`src/rtl/add_serial.sv`:
```
// add_serial: multi-cycle ripple adder/subtractor, DIGIT bits per clock.
//
// A WIDTH-bit operand pair is latched on an accepted start. It is then consumed
// LSB digit first through a DIGIT-bit full-adder chain. A registered carry links
// consecutive digits. N = WIDTH/DIGIT RUN cycles are followed by a single DONE cycle.
//
// Optional feature macro: ADD_SERIAL_OVERFLOW_EN
//   defined   -> overflow = carry into MSB XOR carry_out, registered with out
//   undefined -> overflow tied to 0, no extra flops
//
// Ports:
//   clk        in   rising-edge clock
//   rst_n      in   asynchronous active-low reset
//   start      in   operation request, sampled in IDLE or DONE
//   sub        in   0 = add, 1 = subtract (latched with start)
//   a, b       in   WIDTH-bit operands (latched with start)
//   carry_in   in   carry into bit 0 for add, ignored for subtract
//   busy       out  operation in flight (RUN or DONE)
//   done       out  one-cycle pulse when out/carry_out update
//   out        out  WIDTH-bit result, held between done pulses
//   carry_out  out  carry out of bit WIDTH-1 (1 = no borrow on subtract)
//   overflow   out  signed overflow flag
module add_serial #(
    parameter int unsigned WIDTH = 16,
    parameter int unsigned DIGIT = 4
) (
    input  logic             clk,
    input  logic             rst_n,
    input  logic             start,
    input  logic             sub,
    input  logic [WIDTH-1:0] a,
    input  logic [WIDTH-1:0] b,
    input  logic             carry_in,
    output logic             busy,
    output logic             done,
    output logic [WIDTH-1:0] out,
    output logic             carry_out,
    output logic             overflow
);

    localparam int unsigned N     = WIDTH / DIGIT;
    localparam int unsigned CNT_W = (N > 1) ? $clog2(N) : 1;
    localparam logic [CNT_W-1:0] LAST_DIGIT = CNT_W'(N - 1);

    typedef enum logic [1:0] {
        IDLE = 2'd0,
        RUN  = 2'd1,
        DONE = 2'd2
    } state_t;

    state_t             state_q, state_d;
    logic [CNT_W-1:0]   count_q, count_d;
    logic               carry_q, carry_d;
    logic [WIDTH-1:0]   a_q, a_d;
    logic [WIDTH-1:0]   b_q, b_d;
    logic [WIDTH-1:0]   res_q, res_d;
    logic               busy_q, busy_d;
    logic               done_q, done_d;
    logic [WIDTH-1:0]   out_q, out_d;
    logic               cout_q, cout_d;
    logic               accept;

    // Digit adder outputs
    logic [DIGIT-1:0]   dig_sum;
    logic               dig_cout;
`ifdef ADD_SERIAL_OVERFLOW_EN
    logic               dig_cmsb;
    logic               ovf_q, ovf_d;
`endif

    // Single-bit full-adder cell; the digit chain is DIGIT of these in series
    function automatic logic [1:0] full_adder(input logic x, input logic y, input logic ci);
        logic s;
        logic co;
        s  = x ^ y ^ ci;
        co = (x & y) | (ci & (x ^ y));
        return {co, s};
    endfunction

    // DIGIT-bit ripple chain on the low digit of the operand shift registers
    always_comb begin
        logic       c;
        logic [1:0] fa;
        dig_sum = '0;
        c       = carry_q;
        fa      = '0;
`ifdef ADD_SERIAL_OVERFLOW_EN
        dig_cmsb = 1'b0;
`endif
        for (int unsigned i = 0; i < DIGIT; i++) begin
`ifdef ADD_SERIAL_OVERFLOW_EN
            // Carry into the top bit of this digit; only used on the final digit
            if (i == DIGIT - 1) begin
                dig_cmsb = c;
            end
`endif
            fa         = full_adder(a_q[i], b_q[i], c);
            dig_sum[i] = fa[0];
            c          = fa[1];
        end
        dig_cout = c;
    end

    // Next-state and datapath control
    always_comb begin
        state_d = state_q;
        count_d = count_q;
        carry_d = carry_q;
        a_d     = a_q;
        b_d     = b_q;
        res_d   = res_q;
        out_d   = out_q;
        cout_d  = cout_q;
`ifdef ADD_SERIAL_OVERFLOW_EN
        ovf_d   = ovf_q;
`endif
        accept  = 1'b0;

        unique case (state_q)
            IDLE: begin
                if (start) begin
                    accept = 1'b1;
                end
            end
            RUN: begin
                // Operands shift down so the active digit is always at bit 0;
                // the result fills in from the top so it is aligned after N digits.
                a_d     = a_q >> DIGIT;
                b_d     = b_q >> DIGIT;
                res_d   = (res_q >> DIGIT) | (WIDTH'(dig_sum) << (WIDTH - DIGIT));
                carry_d = dig_cout;
                count_d = count_q + CNT_W'(1);
                if (count_q == LAST_DIGIT) begin
                    state_d = DONE;
                    out_d   = res_d;
                    cout_d  = dig_cout;
`ifdef ADD_SERIAL_OVERFLOW_EN
                    ovf_d   = dig_cmsb ^ dig_cout;
`endif
                end
            end
            DONE: begin
                if (start) begin
                    accept = 1'b1;
                end else begin
                    state_d = IDLE;
                end
            end
            default: begin
                state_d = IDLE;
            end
        endcase

        // Subtract is a + ~b + 1: invert b here and force the initial carry
        if (accept) begin
            state_d = RUN;
            a_d     = a;
            b_d     = sub ? ~b : b;
            carry_d = sub | carry_in;
            count_d = '0;
        end

        busy_d = (state_d != IDLE);
        done_d = (state_d == DONE);
    end

    // State and datapath registers
    always_ff @(posedge clk or negedge rst_n) begin
        if (!rst_n) begin
            state_q <= IDLE;
            count_q <= '0;
            carry_q <= 1'b0;
            a_q     <= '0;
            b_q     <= '0;
            res_q   <= '0;
            busy_q  <= 1'b0;
            done_q  <= 1'b0;
            out_q   <= '0;
            cout_q  <= 1'b0;
        end else begin
            state_q <= state_d;
            count_q <= count_d;
            carry_q <= carry_d;
            a_q     <= a_d;
            b_q     <= b_d;
            res_q   <= res_d;
            busy_q  <= busy_d;
            done_q  <= done_d;
            out_q   <= out_d;
            cout_q  <= cout_d;
        end
    end

`ifdef ADD_SERIAL_OVERFLOW_EN
    // Overflow flag register, updated together with out
    always_ff @(posedge clk or negedge rst_n) begin
        if (!rst_n) begin
            ovf_q <= 1'b0;
        end else begin
            ovf_q <= ovf_d;
        end
    end

    assign overflow = ovf_q;
`else
    assign overflow = 1'b0;
`endif

    assign busy      = busy_q;
    assign done      = done_q;
    assign out       = out_q;
    assign carry_out = cout_q;

endmodule

```
`config.mk`:
```
export PLATFORM = asap7
export DESIGN_NAME = add_serial
export DESIGN_NICKNAME = d
export VERILOG_FILES = /design/src/rtl/add_serial.sv
export SDC_FILE = /design/constraint.sdc
export NUM_CORES = 1
export LEC_CHECK = 0
export BUFFER_PORTS_ARGS = -buffer_cell BUFx2_ASAP7_75t_R
export CAP_MARGIN = 20
export CELL_PAD_IN_SITES_DETAIL_PLACEMENT = 1
export CELL_PAD_IN_SITES_GLOBAL_PLACEMENT = 1
export CORE_ASPECT_RATIO = 1.25
export CORE_UTILIZATION = 35
export CORNER = BC
export CTS_BUF_LIST = BUFx4_ASAP7_75t_R
export DETAILED_ROUTE_END_ITERATION = 6
export PLACE_DENSITY_LB_ADDON = 0.1
export SYNTH_ARGS = -nofsm -noshare
export SYNTH_HDL_FRONTEND = slang
export SYNTH_SLANG_ARGS = --single-unit
```
`constraint.sdc`:
```
# times in ps, capacitances in fF
create_clock -name clk -period 199 [get_ports clk]
set_clock_uncertainty 5 [all_clocks]
set_input_delay 9.95 -clock clk [delete_from_list [all_inputs] [get_ports clk]]
set_output_delay 9.95 -clock clk [all_outputs]
set_load 1 [all_outputs]
```
# Yosys cells after proc, flatten, opt, wreduce, memory -nomap -nowiden
# Index checks and enable logic that the tools add are counted.
# op_classes
mux	15
reduce_logical	5
n_mul	0
div_mod_pow	0
shifts	0
eq_ne	4
bitwise	23
order_cmp	0
add_sub_neg	1
# ops
operator	count
16-bit 2-to-1 mux	5
16-bit inverter	1
12-bit by 16-bit OR with 16-bit output	1
2-bit 2-to-1 mux	5
1-bit AND	8
1-bit XOR	8
2-bit equality test (second input constant)	3
2-bit case mux with 3 select lines	1
1-bit OR	5
1-bit 2-to-1 mux	4
2-bit nonzero test	2
2-bit by 1-bit adder with 2-bit output (second input constant)	1
2-bit by 1-bit equality test with 1-bit output (second input constant)	1
2-bit zero test	1
2-bit AND reduction	1
2-bit OR reduction	1
# word_totals
latchBits	0
inputBits	37
regBits	72
ramBits	0
rom_bits	0
memories	0

# Depth between registers and ports, before layout
# depth
ltp_word	11
ltp_mapped	10
mapped_depth_nobuf	10

# Least setup slack after synthesis
# OpenSTA, ideal clock, no wires.
# synth_timing
kind	register -> register
from	reg a_q[0]
to	reg out_q[15], in the netlist out[15]
t_required_ps	179.0
setup_time_ps	15.0
path_stages_with_launch	11
setup_slack_ps	-16.2
t_arrival_ps	195.2
period_less_slack_ps	215.2
cell_sequence	DFFASRHQNx1 > INVx1 > FAx1 > INVx1 > FAx1 > INVx1 > FAx1 > INVx1 > FAx1 > AND4x1 > AOI21x1
# synth_between
elab_chain_len	9
elab_cells_between_ends	10
# synth_rtl
item	line_no	source
from (decl)	54	logic [WIDTH-1:0] a_q, a_d;
from (signal assigned)	173	a_q <= '0;
from (signal assigned)	184	a_q <= a_d;
1-bit XOR	76	co = (x & y) | (ci & (x ^ y));
1-bit AND	76	
1-bit OR (*)	76	
1-bit AND (*)	76	
1-bit OR (*)	76	
1-bit AND (*)	76	
1-bit OR (*)	76	
1-bit XOR (*)	75	s = x ^ y ^ ci;
12-bit by 16-bit OR with 16-bit output (*)	130	res_d = (res_q >> DIGIT) | (WIDTH'(dig_sum) << (WIDTH - DIGIT));
to (signal assigned)	189	out_q <= out_d;
to (decl)	59	logic [WIDTH-1:0] out_q, out_d;
# Mark *: on every way between the ends. The rest lies on a longest branch, timed or not.
# A chain may end at the register's enable or synchronous reset.

# Worst setup path after layout
# layout_timing
from	reg a_q[0]
to	reg res_q[15]
# layout_between
elab_chain_len	9
elab_cells_between_ends	10
# layout_rtl
item	line_no	source
1-bit XOR	76	
1-bit AND	76	
1-bit OR (*)	76	
1-bit AND (*)	76	
1-bit OR (*)	76	
1-bit AND (*)	76	
1-bit OR (*)	76	
1-bit XOR (*)	75	
12-bit by 16-bit OR with 16-bit output (*)	130	
to (signal assigned)	186	res_q <= res_d;
to (decl)	56	logic [WIDTH-1:0] res_q, res_d;
# Marked as above.

==> out/qor.yml <==
status: "complete, but fails checks"
violations: "setup timing"
wl_um: 1170
synth_area_leaders: "DFFASRHQNx1, AO31x2, AOI21x1"
grt_pass1_vias: 3968
final_max_slew_viol_count: 0
setup_slack_ps: -24.4
period_minus_slack_ps: 223
fin_nets: 588
gp_congestion: 0.538
root_buffer: "BUFx4"
cts_max_level: 3
cp.arrival_ps: 250
die_h_um: 15.9
worst_slew_pin_slew_ps: 99.8
wl_per_cell_um: 1.78
grt_max_degree: 54
cts.repair.resized: 0
synthToLayoutAreaGrowth_pct: 28.7
cp-start-kind: "flip-flop"
cts_tree: "done"
synthFlopType: "DFFASRHQNx1"
pwr-share-seq: 0.351
clk_pin_slew_ps: 17
drv_cap: 0
synth_top_area_share: 0.467
cts_buffers: 9
cts.sinks: 67
core_sq_um: 152
p_clk_frac: 0.102
drc: 0
yosysSeqAreaShare: 0.467
leakage_nw: 32.3
drt_pass1_iterations: 4
postRouteAntennaNets: 0
fin_util: 0.459
synth_area_sq_um: 54.4
yosysWarningCount: 1
async_flop_share: 1.00
syn_inst: 352
grt_pass1_wl_um: 1900
yosysTopAreaCell: "DFFASRHQNx1"
rsz0062_at_grt: "true"
tns_ps: -65.3
die-area_sq_um: 209
avgSynthCellArea_sq_um: 0.154
dp.final_hpwl_um: 782
gr-usage-all-layers: 0.0708
hold_path_class: "input port to flip-flop"
via_per_inst: 5.87
swShare: 0.400
clock_latency_ps: 47
endpoint_kind: "flip-flop"
p_int_mw: 1.81
ir_drop_mv: 12.5
power_switching_mw: 1.20
ys_ff_latch: 67
grt.overflow.total: 0
synth.distinct_cells: 31
clk_path_buf_depth: 2
maxSlewHeadroom: 0.688
criticalPathCategory: "flip-flop to flip-flop"
ios: 57
cp.required_ps: 226
cellPowerDensity_nw_per_um2: 43000
max_freq_mhz: 4480
initial_core_util: 0.357
final_layout_size_suffix_gt1_frac: 0.388
hold_violations: 0
row_count: 51
diodes: 0
n_fill_cell: 1030
totalPowerFinal_mw: 3.01
io_buffers: 55
finalCritPeriodShare: 1.12
die_w_um: 13.1
finalSetupViolCount: 6
routed-via-count: 3836
pre_cts_ws_ps: -24.6
p_comb_frac: 0.546
drt_iter0_markers: 101
critPathMaxFanout: 2
==> kinds of logic (layout without fill, tap and decap cells) <==
logic type,after synthesis,in the layout,share of synthesized area
AO/OA/AOI/OAI,88,88,0.227
AND/OR/NAND/NOR,82,82,0.138
buffers and inverters,93,227,0.104
other,2,68,0.00161
adder cells (fa/ha/maj),4,4,0.0150
XOR/XNOR,16,16,0.0472
flip-flops,67,67,0.467
==> layout by cell type, fill, tap and decap left out, types with 3 or more instances in the layout <==
master,count
NAND2x1,4
XNOR2x2,12
TIEHIx1,67
OA211x2,4
AO21x1,21
NOR2x1,13
AND4x1,17
AOI21x1,29
AND3x1,25
DFFASRHQNx1,67
BUFx3,12
INVx2,7
INVx1,58
AO221x1,5
AO32x1,5
XOR2x2,4
FAx1,4
INVx3,3
OR3x1,20
AO31x2,21
BUFx4,9
BUFx6f,3
BUFx2,135
==> repair_timing <==
item,in CTS,in global routing
endpoints found under the setup margin,6,6
hold buffers,80,0
endpoints found under the hold margin,54,0
setup buffers,0,0
pin swaps,2,0
==> sequential cells by signal (all words and copies together), names as in the netlist <==
name and flops:
res_q 12, carry_q 1, a_q 16, carry_out 1, busy 1, done 1, out 16, state_q 1
count_q 2, b_q 16
==> layer usage <==
layer	vias up	GRT usage	wire [um]
M6	0	0	0
M5	0	0.0190	39
M3	136	0.161	634
M7	-	0	0
M1	1493	-	-
M4	39	0.0206	58
M2	2168	0.141	435
==> per-stage QoR <==
stage | cells | cell area (sq um) | hold slack, ps
after CTS | 654 | 70.0 | 0.558
after floorplan | 418 | 57.3 | -12.0
after global routing | 654 | 70.0 | 0.746
final | 654 | 70.0 | 0.680
after global placement | 558 | 62.8 | 19.3
after detailed placement | 558 | 62.8 | 19.7
==> final timing paths <==
check | startpoint | to | slack, ps | cells past startpoint
max reg2reg | a_q[0]$_DFFE_PN0P_ | res_q[15]$_DFFE_PN0P_ | -24 | 10
max | a_q[0]$_DFFE_PN0P_ | res_q[15]$_DFFE_PN0P_ | -24 | 10
max in group asynchronous | rst_n | a_q[3]$_DFFE_PN0P_ | 150 | 5
min reg2reg | out[11]$_DFFE_PN0P_ | out[11]$_DFFE_PN0P_ | 34 | 1
min | b[1] | b_q[1]$_DFFE_PN0P_ | 0.7 | 5
min in group asynchronous | rst_n | res_q[5]$_DFFE_PN0P_ | 2 | 5
==> worst max-delay path: stages, from the launching register on <==
cell	delay (ps)
DFFASRHQNx1	43
INVx2	9
FAx1	17
INVx1	12
FAx1	17
INVx1	12
FAx1	16
INVx1	12
FAx1	38
AND3x1	19
AOI21x1	9
==> synth_stat cells (2+ instances only) <==
cell type / number
AND3x1: 25
BUFx4f: 5
AOI21x1: 29
BUFx6f: 2
OR3x1: 20
AND4x1: 17
OA211x2: 4
XOR2x2: 4
DFFASRHQNx1: 67
XNOR2x2: 12
NOR2x1: 13
BUFx3: 5
AO21x1: 21
AO31x2: 21
AO32x1: 5
FAx1: 4
INVx1: 59
AO221x1: 5
BUFx2: 19
NAND2x1: 4
==> final cells by class <==
cell class                 count  area (sq um)  share of cell area
sequential                    67          25.4               0.363
multi-input combinational    190          23.2               0.332
timing repair buffer         150          11.3               0.162
tap                          102          2.97              0.0425
tie                           68          2.97              0.0425
inverter                      61          2.73              0.0390
clock buffer                   9         0.919              0.0131
clock inverter                 7         0.437             0.00625
==> power by group through the flow <==
stage / logic, mW / registers (mW) / clock network, mW
detailed placement: 1.59 / 1.08 / 0
finish: 1.64 / 1.06 / 0.308
CTS: 1.66 / 1.06 / 0.315
global route: 1.73 / 1.07 / 0.329
floorplan: 1.40 / 1.04 / 0
global placement: 1.57 / 1.07 / 0
Note: power is estimated with default switching activity, not from simulation.
